===== config.mk =====
export PLATFORM = ihp-sg13g2
export DESIGN_NAME = flags_stack_reg_flat
export DESIGN_NICKNAME = d
export VERILOG_FILES = /design/src/rtl/flags_stack_reg_if.sv /design/src/rtl/flags_stack_reg.sv /design/src/flat_wrapper.sv
export SDC_FILE = /design/constraint.sdc
export NUM_CORES = 1
export LEC_CHECK = 0
export ABC_AREA = 1
export BUFFER_PORTS_ARGS = -buffer_cell sg13g2_buf_4
export CAP_MARGIN = 20
export CELL_PAD_IN_SITES_DETAIL_PLACEMENT = 0
export CELL_PAD_IN_SITES_GLOBAL_PLACEMENT = 1
export CORE_UTILIZATION = 46
export CTS_CLUSTER_DIAMETER = 80
export DETAILED_ROUTE_END_ITERATION = 6
export PLACE_DENSITY = 0.86
export SETUP_SLACK_MARGIN = 0.05
export SYNTH_ARGS = -nofsm -noshare
export SYNTH_HDL_FRONTEND = slang
export SYNTH_SLANG_ARGS = --single-unit

===== constraint.sdc =====
create_clock -name clk -period 2.2 [get_ports clk]
set_input_delay 0.22 -clock clk [delete_from_list [all_inputs] [get_ports clk]]
set_output_delay 0.22 -clock clk [all_outputs]
set_load 0.005 [all_outputs]

===== src/rtl/flags_stack_reg_if.sv =====
// Flag register bus: ALU-side load inputs, save/restore strobes,
// and the registered flags/stack status seen by the control unit.
interface flags_stack_reg_if #(
    parameter int WIDTH = 3,
    parameter int DEPTH = 4,
    parameter int CW    = $clog2(DEPTH + 1)
);
    logic [WIDTH-1:0] in;
    logic [WIDTH-1:0] mask;
    logic             load_bar;
    logic             push_bar;
    logic             pop_bar;
    logic [WIDTH-1:0] out;
    logic [CW-1:0]    count;
    logic             empty;
    logic             full;
    logic             err;

    modport master (
        output in, mask, load_bar, push_bar, pop_bar,
        input  out, count, empty, full, err
    );

    modport slave (
        input  in, mask, load_bar, push_bar, pop_bar,
        output out, count, empty, full, err
    );
endinterface


===== src/rtl/flags_stack_reg.sv =====
// CPU flags register with per-bit load mask and a DEPTH-entry
// LIFO save/restore stack for trap entry/return.
module flags_stack_reg #(
    parameter int WIDTH = 3,
    parameter int DEPTH = 4,
    parameter int CW    = $clog2(DEPTH + 1)
) (
    input  logic           clk,
    input  logic           reset_bar,
    flags_stack_reg_if.slave bus
);
    logic [WIDTH-1:0] flags_q;
    logic [WIDTH-1:0] flags_d;
    logic [WIDTH-1:0] stk_q [DEPTH];
    logic [WIDTH-1:0] top;
    logic [WIDTH-1:0] loaded;
    logic [CW-1:0]    cnt_q;
    logic [CW-1:0]    cnt_d;
    logic             err_q;
    logic             err_d;
    logic             ld;
    logic             push;
    logic             pop;
    logic             empty;
    logic             full;
    logic             do_push;
    logic             do_pop;

    assign ld    = ~bus.load_bar;
    assign push  = ~bus.push_bar;
    assign pop   = ~bus.pop_bar;
    assign empty = (cnt_q == '0);
    assign full  = (cnt_q == CW'(DEPTH));

    assign loaded = (flags_q & ~bus.mask) | (bus.in & bus.mask);

    // Conflicting or impossible stack ops leave the stack untouched.
    assign do_push = push & ~pop & ~full;
    assign do_pop  = pop & ~push & ~empty;

    always_comb begin
        top = '0;
        for (int i = 0; i < DEPTH; i++) begin
            if (cnt_q == CW'(i + 1)) top = stk_q[i];
        end
    end

    always_comb begin
        flags_d = flags_q;
        cnt_d   = cnt_q;
        err_d   = err_q;
        if (push && pop) begin
            err_d = 1'b1;
        end else if (pop) begin
            if (empty) begin
                err_d = 1'b1;
            end else begin
                flags_d = top;
                cnt_d   = cnt_q - CW'(1);
            end
        end else begin
            // Push saves the pre-load flags; the load still applies.
            if (push) begin
                if (full) err_d = 1'b1;
                else      cnt_d = cnt_q + CW'(1);
            end
            if (ld) flags_d = loaded;
        end
    end

    always_ff @(posedge clk or negedge reset_bar) begin
        if (!reset_bar) begin
            flags_q <= '0;
            cnt_q   <= '0;
            err_q   <= 1'b0;
        end else begin
            flags_q <= flags_d;
            cnt_q   <= cnt_d;
            err_q   <= err_d;
        end
    end

    always_ff @(posedge clk or negedge reset_bar) begin
        if (!reset_bar) begin
            for (int i = 0; i < DEPTH; i++) stk_q[i] <= '0;
        end else begin
            for (int i = 0; i < DEPTH; i++) begin
                if (do_push && cnt_q == CW'(i))
                    stk_q[i] <= flags_q;
                else if (do_pop && cnt_q == CW'(i + 1))
                    stk_q[i] <= '0;
            end
        end
    end

    assign bus.out   = flags_q;
    assign bus.count = cnt_q;
    assign bus.empty = empty;
    assign bus.full  = full;
    assign bus.err   = err_q;
endmodule


===== src/flat_wrapper.sv =====
// flat-port wrapper written by rule: the top's interface ports become plain ports
module flags_stack_reg_flat 
#(
    parameter int WIDTH = 3,
    parameter int DEPTH = 4,
    parameter int CW    = $clog2(DEPTH + 1)
)
  (clk, reset_bar, bus_in, bus_mask, bus_load_bar, bus_push_bar, bus_pop_bar, bus_out, bus_count, bus_empty, bus_full, bus_err);
  flags_stack_reg_if #(.WIDTH(WIDTH), .DEPTH(DEPTH), .CW(CW)) bus_i ();
  input  logic clk;
  input  logic reset_bar;
  input wire logic [$bits(bus_i.in)-1:0] bus_in;
  input wire logic [$bits(bus_i.mask)-1:0] bus_mask;
  input wire logic [$bits(bus_i.load_bar)-1:0] bus_load_bar;
  input wire logic [$bits(bus_i.push_bar)-1:0] bus_push_bar;
  input wire logic [$bits(bus_i.pop_bar)-1:0] bus_pop_bar;
  output wire logic [$bits(bus_i.out)-1:0] bus_out;
  output wire logic [$bits(bus_i.count)-1:0] bus_count;
  output wire logic [$bits(bus_i.empty)-1:0] bus_empty;
  output wire logic [$bits(bus_i.full)-1:0] bus_full;
  output wire logic [$bits(bus_i.err)-1:0] bus_err;
  assign bus_i.in = bus_in;
  assign bus_i.mask = bus_mask;
  assign bus_i.load_bar = bus_load_bar;
  assign bus_i.push_bar = bus_push_bar;
  assign bus_i.pop_bar = bus_pop_bar;
  assign bus_out = bus_i.out;
  assign bus_count = bus_i.count;
  assign bus_empty = bus_i.empty;
  assign bus_full = bus_i.full;
  assign bus_err = bus_i.err;
  flags_stack_reg #(.WIDTH(WIDTH), .DEPTH(DEPTH), .CW(CW)) u_core (.clk(clk), .reset_bar(reset_bar), .bus(bus_i));
endmodule

* After elaboration in Yosys (flattened, before gate mapping)
Index checks and enable logic that the tools add are counted.
Word-level totals: bits in registers 19, input bits 11, output and inout bits 9
Operators by class: $add $sub $neg 2, eq/ne operators 10, muxes and demuxes 24, bitwise gates (word level) 13, reduce and logical (&&, ||, !) cells 18
Operator list (count):
- two-way mux 3 bit | 19
- logical AND 1 bit | 9
- inequality test 2 bit, second input constant | 4
- nonzero test 2 bit | 4
- AND 3 bit | 2
- == test 3 x 2 -> 1 bit, second input constant | 2
- AND reduction 3 bit | 2
- two-way mux 1 bit | 5
- inverter 1 bit | 5
- AND 1 bit | 4
- AND reduction 4 bit | 1
- adder 3 x 1 -> 3 bit, second input constant | 1
- == test 3 x 1 -> 1 bit, second input constant | 1
- == test 3 bit, second input constant | 1
- logical NOT 3 bit | 1
- inequality test 3 x 1 -> 1 bit, second input constant | 1
- inequality test 3 x 2 -> 1 bit, second input constant | 1
- inverter 3 bit | 1
- bitwise OR 3 bit | 1
- nonzero test 3 bit | 1
- subtractor 3 x 1 -> 3 bit, second input constant | 1

* Longest topological paths before layout
Gate-level depths: netlist of run 1.
word-level depth 7, mapped depth 8, depth with buffers taken out 8

* Least setup slack after synthesis of run 1
Ideal clock, no wire load.
path type register -> register, start point register u_core.cnt_q[1], in the netlist u_core.bus.count[1], end point register u_core.stk_q[0] (netlist bit), arrival 780 ps, path slack 1303 ps, stages on the path, launching flop included 9, buffers on the path 0, clock period less this slack 897 ps, cell sequence dfrbpq_1 -> nor2_2 -> nand2_2 -> inv_4 -> nor2_2 -> nand3_1 -> inv_2 -> nand2_1 -> nand2_1
Between the ends: longest elaborated chain between the ends 5
Ends and longest elaborated chain:
- start: declaration | RTL line flags_stack_reg.sv:17 | logic [CW-1:0] cnt_q;
- start signal: assignment | RTL line flags_stack_reg.sv:78 | cnt_q <= cnt_d;
- == test 3 bit (*) | RTL line flags_stack_reg.sv:33 | assign full = (cnt_q == CW'(DEPTH));
- via bus_full | RTL line flat_wrapper.sv:20 | output wire logic [$bits(bus_i.full)-1:0] bus_full;
- inverter 1 bit | RTL line flags_stack_reg.sv:38 | assign do_push = push & ~pop & ~full;
- AND 1 bit | RTL line flags_stack_reg.sv:38
- logical AND 1 bit | RTL line flags_stack_reg.sv:88 | if (do_push && cnt_q == CW'(i))
- two-way mux 3 bit / nonzero test 2 bit (equally long branches)
- end signal: indexed assignment | RTL line flags_stack_reg.sv:89 | stk_q[i] <= flags_q;
- end: declaration | RTL line flags_stack_reg.sv:14 | logic [WIDTH-1:0] stk_q [DEPTH];
The timed path passes the listed nets; every way through them passes the cells marked *. A chain may end at the register's enable or synchronous reset.

* Worst setup path after layout of run 1
start point register u_core.cnt_q[1], in the netlist u_core.bus.count[1], end point register u_core.stk_q[2] (netlist bit)
Between the ends: longest elaborated chain between the ends 5
Ends and longest elaborated chain (RTL line):
- == test 3 bit / logical NOT 3 bit (equally long branches) | flags_stack_reg.sv:33, flags_stack_reg.sv:90, flags_stack_reg.sv:32
- inverter 1 bit, on equally long branches | flags_stack_reg.sv:38, flags_stack_reg.sv:39
- AND 1 bit, on equally long branches | flags_stack_reg.sv:38, flags_stack_reg.sv:39
- logical AND 1 bit, on equally long branches | flags_stack_reg.sv:88, flags_stack_reg.sv:90
- two-way mux 3 bit / nonzero test 2 bit (equally long branches)
Several ways; a longest one is shown, not always the timed one.

==> results of run 1 <==
## worst max path at each step
stage                                                 end  depth (start not counted)                            start  slack (ps)
after global routing          u_core.stk_q[1]$_DFFE_PN0P_                          8  u_core.bus.count[1]$_DFFE_PN0P_         960
after detailed placement  u_core.bus.count[1]$_DFFE_PN0P_                          7                      bus_pop_bar         940
after CTS                     u_core.stk_q[1]$_DFFE_PN0P_                          8  u_core.bus.count[1]$_DFFE_PN0P_        1070
final                         u_core.stk_q[2]$_DFFE_PN0P_                          8  u_core.bus.count[1]$_DFFE_PN0P_        1060
after global placement    u_core.bus.count[1]$_DFFE_PN0P_                          7                      bus_pop_bar         990
after floorplan               u_core.stk_q[0]$_DFFE_PN0P_                          8  u_core.bus.count[1]$_DFFE_PN0P_        1300
## through the flow
step,power [mW],utilization [%]
global placement,1.085,54.02
CTS,1.203,55.23
detailed placement,1.087,54.02
floorplan,0.9273,-
global route,1.270,55.23
finish,1.194,55.23
## report_power, final
part           switching, mW  internal [mW]
clock network         0.0713         0.0465
registers             0.0863          0.639
logic                  0.175          0.176
total                  0.332          0.861
## per-layer routing
metal	routed length, µm	vias to the layer above	global-route usage, %
Metal4	64	2	0.3488
Metal2	1902	458	13.90
Metal3	1848	15	10.06
Metal1	-	538	-
Metal5	11	-	0
## cell usage in the layout, fill, tap and decap left out
cell type and instances:
a21oi_1 7, buf_1 3, buf_2 5, buf_4 19, dfrbpq_1 19, inv_1 14
inv_2 3, inv_4 2, nand2_1 40, nand2_2 2, nand3_1 33, nand4_1 1
nor2_1 3, nor2_2 2, nor2b_1 10, nor3_1 2, o21ai_1 3, xnor2_1 4
## final cells by class
type | count | share of cell area [%]
sequential | 19 | 40.17
multi-input combinational | 107 | 39.86
timing repair buffer | 22 | 12.84
inverter | 18 | 4.933
clock buffer | 5 | 1.958
clock inverter | 1 | 0.2349
## registers in the layout, indices dropped and copies added (netlist names)
name / flops
u_core.stk_q: 12
u_core.bus.count: 3
u_core.bus.out: 3
u_core.bus.err: 1
## logic make-up after synthesis
family          count (synthesis)
xor+xnor                        4
buf+inv                        20
simple gates                   93
compound gates                 10
flops                          19
## critical path, delay by kind of cell, from the launching register on
kind,cells,cell delay (ps)
simple gates,6,630
buf+inv,2,110
flops,1,290
==> key figures, run 1 <==
Outcome
  – Outcome: completed

Floorplanning
  – Io pins: 20
  – Initial Utilization: 47.36%
  – # Taps: 0
  – CORE AREA: 0.004195 mm²
  – Die ar.: 0.01014 mm²
  – Chip width: 100.7 µm
  – Rows: 17
  – DIE HEIGHT: 100.7 µm

STA
  – Fin. max-slew vios: 0
  – Max-fanout violation count: 0
  – FMAX: 874.4 MHz
  – Final Cycle Share: 51.98%
  – Min Tclk post-route: between 1000 and 1500 ps
  – Worst Setup Slack, final: between 1000 and 1500 ps
  – Relative slew margins: 89.13%
  – Setup TNS Final: 0 ps
  – Final setup viols: 0
  – RSZ-0062 raised after global routing: false
  – Pin slew with the least headroom to its limit: between 200 and 300 ps
  – Worst Skew: 7.106 ps
  – Final hold slack: 214.4 ps
  – Final Hold Viols: 0

CTS
  – Number of clock sinks: 19
  – CTS max path bufs: 2
  – CTS Buf Count: 5
  – Buffer count from post-CTS setup fixing: 0
  – H-tree levels: 2
  – Worst-path clk slew: 60 ps
  – CTS tree: built
  – CTS root buf: buf_2
  – # hold bufs at CTS: 0
  – Worst skew pair latency: 190 ps
  – Post-CTS sizing: 0

Placed design
  – Setup WS pre-CTS: 941.7 ps
  – Placed Area: 0.002266 mm²
  – Detailed Place HPWL: 3.045 mm
  – Placed cell count: 166
  – Port Buffer Count: 19
  – Routability Congestion: 0.5193

Layout
  – Final instance area: 0.002317 mm²
  – Antenna diodes: 0
  – Share of post-route cells with drive strength above 1: 19.19%
  – Synth-to-layout area growth: 16.62%
  – Fillcell total: 236
  – Final cell count without fillers: 172
  – Multi-input logic area: a little over 900 µm²
  – Register area: 930.8 µm²
  – Layout net count: 184

Setup path
  – R2r setup slk: ~1100 ps
  – Max FO, Critical Path: 8
  – Worst path slowest cell: dfrbpq_1
  – Crit end category: register
  – R2r startpoint: u_core.bus.count[1]$_DFFE_PN0P_
  – Crit Reg-Reg Endpoint: u_core.stk_q[2]$_DFFE_PN0P_
  – Critical Path, Cell by Cell: nor2_2, nand2_2, inv_4, nor2_2, nand3_1, inv_2, nand2_1, nand2_1
  – CP arrival: between 1000 and 1500 ps
  – R2R cell count: 8
  – CP Data Required Time: roughly 2300 ps
  – Kind of critical path: register to register
  – Crit-path max cell delay: 290 ps
  – Crit path launch type: register

Route
  – Vias per cell: 5.890
  – Remaining DRCs: 0
  – Remaining antenna violation count after routing: 0
  – DRT iter0 DRCs: 46
  – Avg WL per Cell: 22.25 µm
  – First-pass DRT Iterations: 4
  – WL final: 3.827 mm
  – DR vias: 1,013

Synth
  – Synthesized Nets: about 160
  – Post-synthesis xor/xnor area fraction: around 2.9%
  – Top cell type's share of synthesized area: 46.85%
  – Count leader, synth: nand2_1
  – Largest cells by area after synthesis: dfrbpq_1, nand3_1, nand2_1, nor2b_1, inv_1
  – Post-synthesis compound-gate area fraction: 4.566%
  – Synth warnings: 1
  – Syn Inst Count: roughly 150
  – Largest family of logic cells by synthesized area: simple AND/OR/NAND/NOR gates
  – Leading area contributor after synthesis: dfrbpq_1
  – Synth unique cells: 16
  – Synthesized flop and latch total: 19
  – Top_reg_cell synth: dfrbpq_1
  – Mux cell area share after synthesis: 0%
  – Syn_area_per_cell: 13.61 µm²
  – Post-synthesis simple-gate area fraction: 39.00%
  – Sequential share of the synthesized area: a little under half
  – Commonest cells post-synth: nand2_1, nand3_1, dfrbpq_1
  – Cell Area, Synth: between 0.0015 and 0.002 mm²

Global routing
  – Total grt overflow: 0
  – Total GRT Usage: 5.954%
  – Initial antenna violation count: 0
  – Global-route wire length before repair: 6.278 mm
  – Vias in the first global route: 1,044
  – Largest net degree at the start of global routing: 9

Min path
  – HP Class: primary input to async pin

Pwr
  – Peak supply drop: approximately 5.6 mV
  – Power Density: 515.1 mW/mm²
  – Leak: 129.6 nW

Flow run
  – Max cap viols: 0
No activity file was read; power rests on OpenSTA's default activity.
==> run 2: changes to the inputs <==
--- a/config.mk
+++ b/config.mk
@@ -5,15 +5,15 @@
 export SDC_FILE = /design/constraint.sdc
 export NUM_CORES = 1
 export LEC_CHECK = 0
-export ABC_AREA = 1
+export ABC_AREA = 0
 export BUFFER_PORTS_ARGS = -buffer_cell sg13g2_buf_4
 export CAP_MARGIN = 20
 export CELL_PAD_IN_SITES_DETAIL_PLACEMENT = 0
 export CELL_PAD_IN_SITES_GLOBAL_PLACEMENT = 1
-export CORE_UTILIZATION = 46
+export CORE_UTILIZATION = 40
 export CTS_CLUSTER_DIAMETER = 80
 export DETAILED_ROUTE_END_ITERATION = 6
-export PLACE_DENSITY = 0.86
+export PLACE_DENSITY = 0.76
 export SETUP_SLACK_MARGIN = 0.05
 export SYNTH_ARGS = -nofsm -noshare
 export SYNTH_HDL_FRONTEND = slang
==> constraint.sdc (replaced) <==
create_clock -name clk -period 0.95 [get_ports clk]
set_input_delay 0.095 -clock clk [delete_from_list [all_inputs] [get_ports clk]]
set_output_delay 0.095 -clock clk [all_outputs]
set_load 0.005 [all_outputs]
==> key figures, run 2 <==
Route
  – Vias per cell: 6.286 (was 5.890)
  – Remaining DRCs: 0 (unchanged)
  – First-pass DRT Iterations: 4 (unchanged)
  – DRT iter0 DRCs: 88 (was 46)
  – WL final: 4.655 mm (was 3.827 mm)
  – DR vias: 1,163 (was 1,013)
  – Metal2 wire length: 2.490 mm (was 1.902 mm)
  – Metal4 wire len: 283 µm (was 64 µm)
  – Remaining antenna violation count after routing: 0 (unchanged)
  – Highest routed layer: Metal4 (was Metal5)
  – Avg WL per Cell: 25.16 µm (was 22.25 µm)
  – Metal3 routed WL: 1.880 mm (was 1.848 mm)

Pwr
  – Pwr Total: 3.439 mW (was 1.194 mW)
  – Leak: 151.4 nW (was 129.6 nW)
  – Peak supply drop: 11.18 mV (was 5.589 mV)
  – Power Density: 1241 mW/mm² (was 515.1 mW/mm²)

CTS
  – CTS max path bufs: 2 (unchanged)
  – CTS tree: built (unchanged)
  – Worst skew pair latency: 190 ps (about the same)
  – CTS Buf Count: 5 (unchanged)
  – Number of clock sinks: 19 (unchanged)
  – CTS root buf: buf_4 (was buf_2)
  – H-tree levels: 2 (unchanged)
  – Worst-path clk slew: 40 ps (was 60 ps)
  – # hold bufs at CTS: 0 (unchanged)

Layout
  – Fillcell total: 287 (was 236)
  – Share of post-route cells with drive strength above 1: 31.35% (was 19.19%)
  – Highest-count cells in the layout ignoring fill and taps: buf_4, buf_1, dfrbpq_1 (was nand2_1, nand3_1, buf_4, dfrbpq_1, inv_1)
  – Number of flip-flops in the largest register: 12 (unchanged)
  – Layout net count: 197 (was 184)
  – Most common cell after layout, fill and taps aside: buf_4 (was nand2_1)
  – Antenna diodes: 0 (unchanged)
  – Reg with most FFs: u_core.stk_q (unchanged)
  – Synth-to-layout area growth: 29.30% (was 16.62%)

STA
  – RSZ-0062 raised after global routing: true (was false)
  – Min Tclk post-route: 992.0 ps (was 1144 ps)
  – Final Cycle Share: 104.4% (was 51.98%)
  – Final setup viols: 10 (was 0)
  – Final hold slack: 95.49 ps (was 214.4 ps)
  – Worst Setup Slack, final: -42.00 ps (was 1056 ps)
  – Max-fanout violation count: 0 (unchanged)
  – FMAX: 1008 MHz (was 874.4 MHz)
  – Fin. max-slew vios: 0 (unchanged)
  – Worst Skew: 5.333 ps (was 7.106 ps)
  – Pin slew with the least headroom to its limit: 223.5 ps (was 272.7 ps)
  – Final Hold Viols: 0 (unchanged)
  – Relative slew margins: 91.09% (was 89.13%)

Setup path
  – Crit-path max cell delay: 200 ps (was 290 ps)
  – Worst path slowest cell: dfrbpq_2 (was dfrbpq_1)
  – Kind of critical path: register to register (unchanged)
  – Crit path launch type: register (unchanged)
  – Critical Path, Cell by Cell: buf_2, or3_1, buf_8, a22oi_1, a221oi_1, a21o_1 (was nor2_2, nand2_2, inv_4, nor2_2, nand3_1, inv_2, nand2_1, nand2_1)
  – Max FO, Critical Path: 5 (was 8)
  – CP Data Required Time: 1020 ps (was 2270 ps)
  – Bufs and invs on worst path: 2 (unchanged)
  – CP arrival: 1060 ps (was 1210 ps)
  – Crit end category: register (unchanged)
  – CP delay by family, top: compound AO/OA/AOI/OAI gates (was simple AND/OR/NAND/NOR gates)

Floorplanning
  – Rows: 18 (was 17)
  – Die ar.: 0.01171 mm² (was 0.01014 mm²)
  – Chip width: 108.2 µm (was 100.7 µm)
  – Io pins: 20 (unchanged)
  – # Taps: 0 (unchanged)
  – CORE AREA: 0.004932 mm² (was 0.004195 mm²)
  – DIE HEIGHT: 108.2 µm (was 100.7 µm)
  – Initial Utilization: 43.45% (was 47.36%)

Outcome
  – Outcome: complete, but fails checks (was completed)
  – Failing checks: setup timing

Synth
  – Top cell type's share of synthesized area: 43.44% (was 46.85%)
  – Synthesized flop and latch total: 19 (unchanged)
  – Sequential share of the synthesized area: 43.44% (was 46.85%)
  – Commonest cells post-synth: dfrbpq_1, nor2_1, a21oi_1 (was nand2_1, nand3_1, dfrbpq_1)
  – Count leader, synth: dfrbpq_1 (was nand2_1)
  – Synth unique cells: 27 (was 16)
  – Largest cells by area after synthesis: dfrbpq_1, nor2_1, a21oi_1, a21o_1, nand3b_1 (was dfrbpq_1, nand3_1, nand2_1, nor2b_1, inv_1)
  – Synthesized Nets: 149 (was 157)
  – Top_reg_cell synth: dfrbpq_1 (unchanged)
  – Synth warnings: 1 (unchanged)
  – Cell Area, Synth: 0.002143 mm² (was 0.001987 mm²)
  – Syn Inst Count: 138 (was 146)
  – Leading area contributor after synthesis: dfrbpq_1 (unchanged)
  – Syn_area_per_cell: 15.53 µm² (was 13.61 µm²)

Global routing
  – Total grt overflow: 0 (unchanged)
  – Initial antenna violation count: 0 (unchanged)
  – Global-route wire length before repair: 7.200 mm (was 6.278 mm)
  – Largest net degree at the start of global routing: 9 (unchanged)
  – Total GRT Usage: 5.527% (was 5.954%)
  – Vias in the first global route: 1,160 (was 1,044)

Min path
  – HP Class: primary input to async pin (unchanged)

Placed design
  – Port Buffer Count: 19 (unchanged)
  – Routability Congestion: 0.4671 (was 0.5193)
  – Detailed Place HPWL: 3.408 mm (was 3.045 mm)

Flow run
  – Max cap viols: 0 (unchanged)
==> run 2: power breakdown <==
part,internal [mW],switching (mW)
logic,0.817,0.590
clock network,0.196,0.178
registers,1.47,0.186
total,2.48,0.955
==> run 2: layout make-up <==
type | instances | area, µm² | area share [%]
Inverter | 5 | 29.03 | 1.048
Timing Repair Buffer | 48 | 611.5 | 22.07
Multi-Input combinational cell | 107 | 1116 | 40.28
Clock inverter | 1 | 5.443 | 0.1965
Sequential cell | 19 | 936.2 | 33.79
Clock buffer | 5 | 72.58 | 2.620
==> run 2: per-stage QoR <==
step | setup TNS, ps | setup slack [ps] | utilization [%] | std cells | instance area [µm²]
CTS | -0.6117 | -0.6117 | 53.24 | 177 | 2625
finish | -157.1 | -42.00 | 56.18 | 185 | 2771
global placement | 0 | 25.78 | 49.89 | 166 | 2460
detailed placement | 0 | 7.782 | 49.89 | 166 | 2460
floorplan | 0 | 88.39 | - | 138 | 2143
global route | -1202 | -100.9 | 56.18 | 185 | 2771
==> run 2: kinds of logic after synthesis <==
group           synth area share [%]
compound gates                 18.11
buf+inv                        6.690
flops                          43.44
mux                            2.540
simple gates                   29.22
==> run 2: what timing repair did <==
| action | 4_1_cts | 5_1_grt |
|---|---|---|
| pin swaps | 4 | 26 |
| setup buffers | 5 | 8 |
| cloned | 0 | 0 |
| hold endpoints to repair | 0 | 0 |
| endpoints found under the setup margin | 17 | 19 |
| resized for setup | 8 | 15 |
==> run 2: worst paths after layout <==
kind / startpoint / end / slack, ps / depth (start not counted)
worst max-delay path: u_core.bus.count[1]$_DFFE_PN0P_ / u_core.bus.out[1]$_DFFE_PN0P_ / -40 / 6
min in group clk: bus_in[2] / u_core.bus.out[2]$_DFFE_PN0P_ / 170 / 4
worst max register to register: u_core.bus.count[1]$_DFFE_PN0P_ / u_core.bus.out[1]$_DFFE_PN0P_ / -40 / 6
worst min register to register: u_core.stk_q[8]$_DFFE_PN0P_ / u_core.stk_q[8]$_DFFE_PN0P_ / 300 / 2
worst min-delay path: reset_bar / u_core.stk_q[11]$_DFFE_PN0P_ / 100 / 1
max in group asynchronous: reset_bar / u_core.bus.out[1]$_DFFE_PN0P_ / 570 / 2
==> run 2: routing by layer <==
| layer | global-route usage [%] | vias up |
|---|---|---|
| Metal5 | 0 | - |
| Metal3 | 8.114 | 44 |
| Metal1 | - | 592 |
| Metal4 | 0.08052 | 0 |
| Metal2 | 14.81 | 527 |
==> run 3: changes to the inputs <==
--- a/config.mk
+++ b/config.mk
@@ -5,15 +5,15 @@
 export SDC_FILE = /design/constraint.sdc
 export NUM_CORES = 1
 export LEC_CHECK = 0
-export ABC_AREA = 0
+export ABC_AREA = 1
 export BUFFER_PORTS_ARGS = -buffer_cell sg13g2_buf_4
 export CAP_MARGIN = 20
 export CELL_PAD_IN_SITES_DETAIL_PLACEMENT = 0
 export CELL_PAD_IN_SITES_GLOBAL_PLACEMENT = 1
-export CORE_UTILIZATION = 40
+export CORE_UTILIZATION = 38
 export CTS_CLUSTER_DIAMETER = 80
 export DETAILED_ROUTE_END_ITERATION = 6
-export PLACE_DENSITY = 0.76
+export PLACE_DENSITY = 0.75
 export SETUP_SLACK_MARGIN = 0.05
 export SYNTH_ARGS = -nofsm -noshare
 export SYNTH_HDL_FRONTEND = slang
==> key figures, run 3 (same netlist as run 1, synthesis figures left out) <==
STA
  – Worst Skew: 7.886 ps (was 5.333 ps)
  – Max-fanout violation count: 0 (unchanged)
  – Min Tclk post-route: 918.6 ps (was 992.0 ps)
  – Pin slew with the least headroom to its limit: 243.3 ps (was 223.5 ps)
  – Final setup viols: 0 (was 10)
  – FMAX: 1089 MHz (was 1008 MHz)
  – Fin. max-slew vios: 0 (unchanged)
  – Relative slew margins: 90.30% (was 91.09%)
  – Setup TNS Final: 0 ps (was -157.1 ps)
  – RSZ-0062 raised after global routing: true (unchanged)
  – Final Hold Viols: 0 (unchanged)
  – Worst Setup Slack, final: 31.38 ps (was -42.00 ps)
  – Final Cycle Share: 96.70% (was 104.4%)
  – Final hold slack: 93.02 ps (was 95.49 ps)

Route
  – DR vias: 1,087 (was 1,163)
  – Avg WL per Cell: 20.82 µm (was 25.16 µm)
  – DRT iter0 DRCs: 69 (was 88)
  – WL final: 4.268 mm (was 4.655 mm)
  – Remaining antenna violation count after routing: 0 (unchanged)
  – Vias per cell: 5.302 (was 6.286)
  – Remaining DRCs: 0 (unchanged)
  – First-pass DRT Iterations: 4 (unchanged)

Layout
  – Highest-count cells in the layout ignoring fill and taps: nand3_1, nand2_1, buf_4 (was buf_4, buf_1, dfrbpq_1)
  – Reg with most FFs: u_core.stk_q (unchanged)
  – Final instance area: 0.002700 mm² (was 0.002771 mm²)
  – Fin util: 55.11% (was 56.18%)
  – Antenna diodes: 0 (unchanged)
  – Most common cell after layout, fill and taps aside: nand3_1 (was buf_4)
  – Fillcell total: 301 (was 287)
  – Layout net count: 217 (was 197)
  – Final cell count without fillers: 205 (was 185)
  – Number of flip-flops in the largest register: 12 (unchanged)
  – Synth-to-layout area growth: 35.89% (was 29.30%)
  – Share of post-route cells with drive strength above 1: 29.27% (was 31.35%)

Global routing
  – Total grt overflow: 0 (unchanged)
  – Global-route wire length before repair: 6.991 mm (was 7.200 mm)
  – Largest net degree at the start of global routing: 9 (unchanged)
  – Total GRT Usage: 5.693% (was 5.527%)
  – Initial antenna violation count: 0 (unchanged)
  – Vias in the first global route: 1,153 (was 1,160)

CTS
  – H-tree levels: 2 (unchanged)
  – CTS root buf: buf_4 (unchanged)
  – CTS tree: built (unchanged)
  – CTS max path bufs: 2 (unchanged)
  – Number of clock sinks: 19 (unchanged)
  – Worst-path clk slew: 40 ps (about the same)
  – Worst skew pair latency: 190 ps (about the same)
  – CTS Buf Count: 5 (unchanged)
  – # hold bufs at CTS: 0 (unchanged)

Placed design
  – Detailed Place HPWL: 3.228 mm (was 3.408 mm)
  – Routability Congestion: 0.5138 (was 0.4671)
  – Port Buffer Count: 19 (unchanged)
  – Setup WS pre-CTS: -54.60 ps (was 7.782 ps)
  – Placed Area: 0.002444 mm² (was 0.002460 mm²)
  – Placed cell count: 188 (was 166)

Setup path
  – R2R cell count: 8 (was 6)
  – CP Data Required Time: 1020 ps (about the same)
  – Crit path launch type: register (unchanged)
  – R2r startpoint: u_core.bus.count[1]$_DFFE_PN0P_ (unchanged)
  – Crit Reg-Reg Endpoint: u_core.stk_q[1]$_DFFE_PN0P_ (was u_core.bus.out[1]$_DFFE_PN0P_)
  – Critical Path, Cell by Cell: nor2_2, nand2_2, inv_4, nor2_2, nand3_1, buf_4, nand3_1, nand2_1 (was buf_2, or3_1, buf_8, a22oi_1, a221oi_1, a21o_1)
  – R2r setup slk: 30 ps (was -40 ps)
  – Worst path slowest cell: dfrbpq_2 (unchanged)
  – Kind of critical path: register to register (unchanged)
  – Crit-path max cell delay: 210 ps (was 200 ps)
  – CP arrival: 990 ps (was 1060 ps)
  – Max FO, Critical Path: 6 (was 5)
  – Crit end category: register (unchanged)

Floorplanning
  – Die ar.: 0.01151 mm² (was 0.01171 mm²)
  – Initial Utilization: 40.56% (was 43.45%)
  – # Taps: 0 (unchanged)
  – Rows: 18 (unchanged)
  – Io pins: 20 (unchanged)
  – CORE AREA: 0.004899 mm² (was 0.004932 mm²)
  – DIE HEIGHT: 107.3 µm (was 108.2 µm)
  – Chip width: 107.3 µm (was 108.2 µm)

Outcome
  – Outcome: completed (was complete, but fails checks)

Min path
  – HP Class: primary input to async pin (unchanged)

Pwr
  – Sw Ratio: 28.11% (was 27.76%)
  – Power Density: 1180 mW/mm² (was 1241 mW/mm²)
  – Internal power: 2.290 mW (was 2.484 mW)
  – Peak supply drop: 17.53 mV (was 11.18 mV)
  – Pwr Total: 3.185 mW (was 3.439 mW)
  – Flop pwr share: 52.7% (was 48.2%)
  – Part of the power in combinational logic: 35.1% (was 40.9%)
  – Sw Pwr: 0.8954 mW (was 0.9546 mW)
  – Leak: 151.0 nW (was 151.4 nW)
  – Clk network pwr share: 12.1% (was 10.9%)

Flow run
  – Max cap viols: 0 (unchanged)
## run 3: cell types whose count changed in the layout (fill, tap and decap cells not counted), sizes merged, moves of 5 or more
cell	delta
inv	+13
nand3	+28
a21oi	-5
buf	+7
o21ai	-5
a21o	-7
nor3	-6
nand3b	-6
nand2	+35
and2	-5
a22oi	-5
nor2	-14
## run 3: repair_timing
item,in CTS,in global routing
endpoints found under the setup margin,20,21
pin swaps,8,15
gates resized for setup,14,10
setup buffers,8,5
## run 3: worst max path at each step
stage,start,to,slack [ps],depth (start not counted)
floorplan,u_core.bus.count[1]$_DFFE_PN0P_,u_core.stk_q[0]$_DFFE_PN0P_,50,8
global placement,u_core.bus.count[1]$_DFFE_PN0P_,u_core.stk_q[2]$_DFFE_PN0P_,-20,5
detailed placement,u_core.bus.count[0]$_DFFE_PN0P_,u_core.stk_q[2]$_DFFE_PN0P_,-50,5
CTS,u_core.bus.count[1]$_DFFE_PN0P_,u_core.stk_q[1]$_DFFE_PN0P_,30,8
global route,u_core.bus.count[0]$_DFFE_PN0P_,u_core.stk_q[8]$_DFFE_PN0P_,-40,8
finish,u_core.bus.count[1]$_DFFE_PN0P_,u_core.stk_q[1]$_DFFE_PN0P_,30,8
## run 3: power groups by stage
stage	combinational [mW]	clock, mW	sequential [mW]
3_3_place_gp	0.979	0	1.67
2_1_floorplan	0.516	0	1.63
3_5_place_dp	0.979	0	1.68
4_1_cts	1.07	0.398	1.68
5_1_grt	1.24	0.424	1.71
6_report	1.12	0.386	1.68
## run 3: critical path: cells and delay by family (launching register included)
kind                   cells  cell delay (ps)
AND/OR/NAND/NOR            6              440
buffers and inverters      2              150
flip-flops                 1              210
## run 3: per-layer routing
metal	global-route usage, %	vias to the layer above	routed length [µm]
Metal1	-	607	-
Metal2	14.31	469	2320
Metal3	9.085	11	1916
Metal4	0	0	31
Metal5	0	-	0
## run 3: area by class of cell
class / count / area (µm²) / area share [%]
timing repair buffer: 55 / 582.4 / 21.57
clock inverter: 1 / 5.443 / 0.2016
inverter: 18 / 130.6 / 4.839
sequential: 19 / 936.2 / 34.68
multi-input combinational: 107 / 972.5 / 36.02
clock buffer: 5 / 72.58 / 2.688
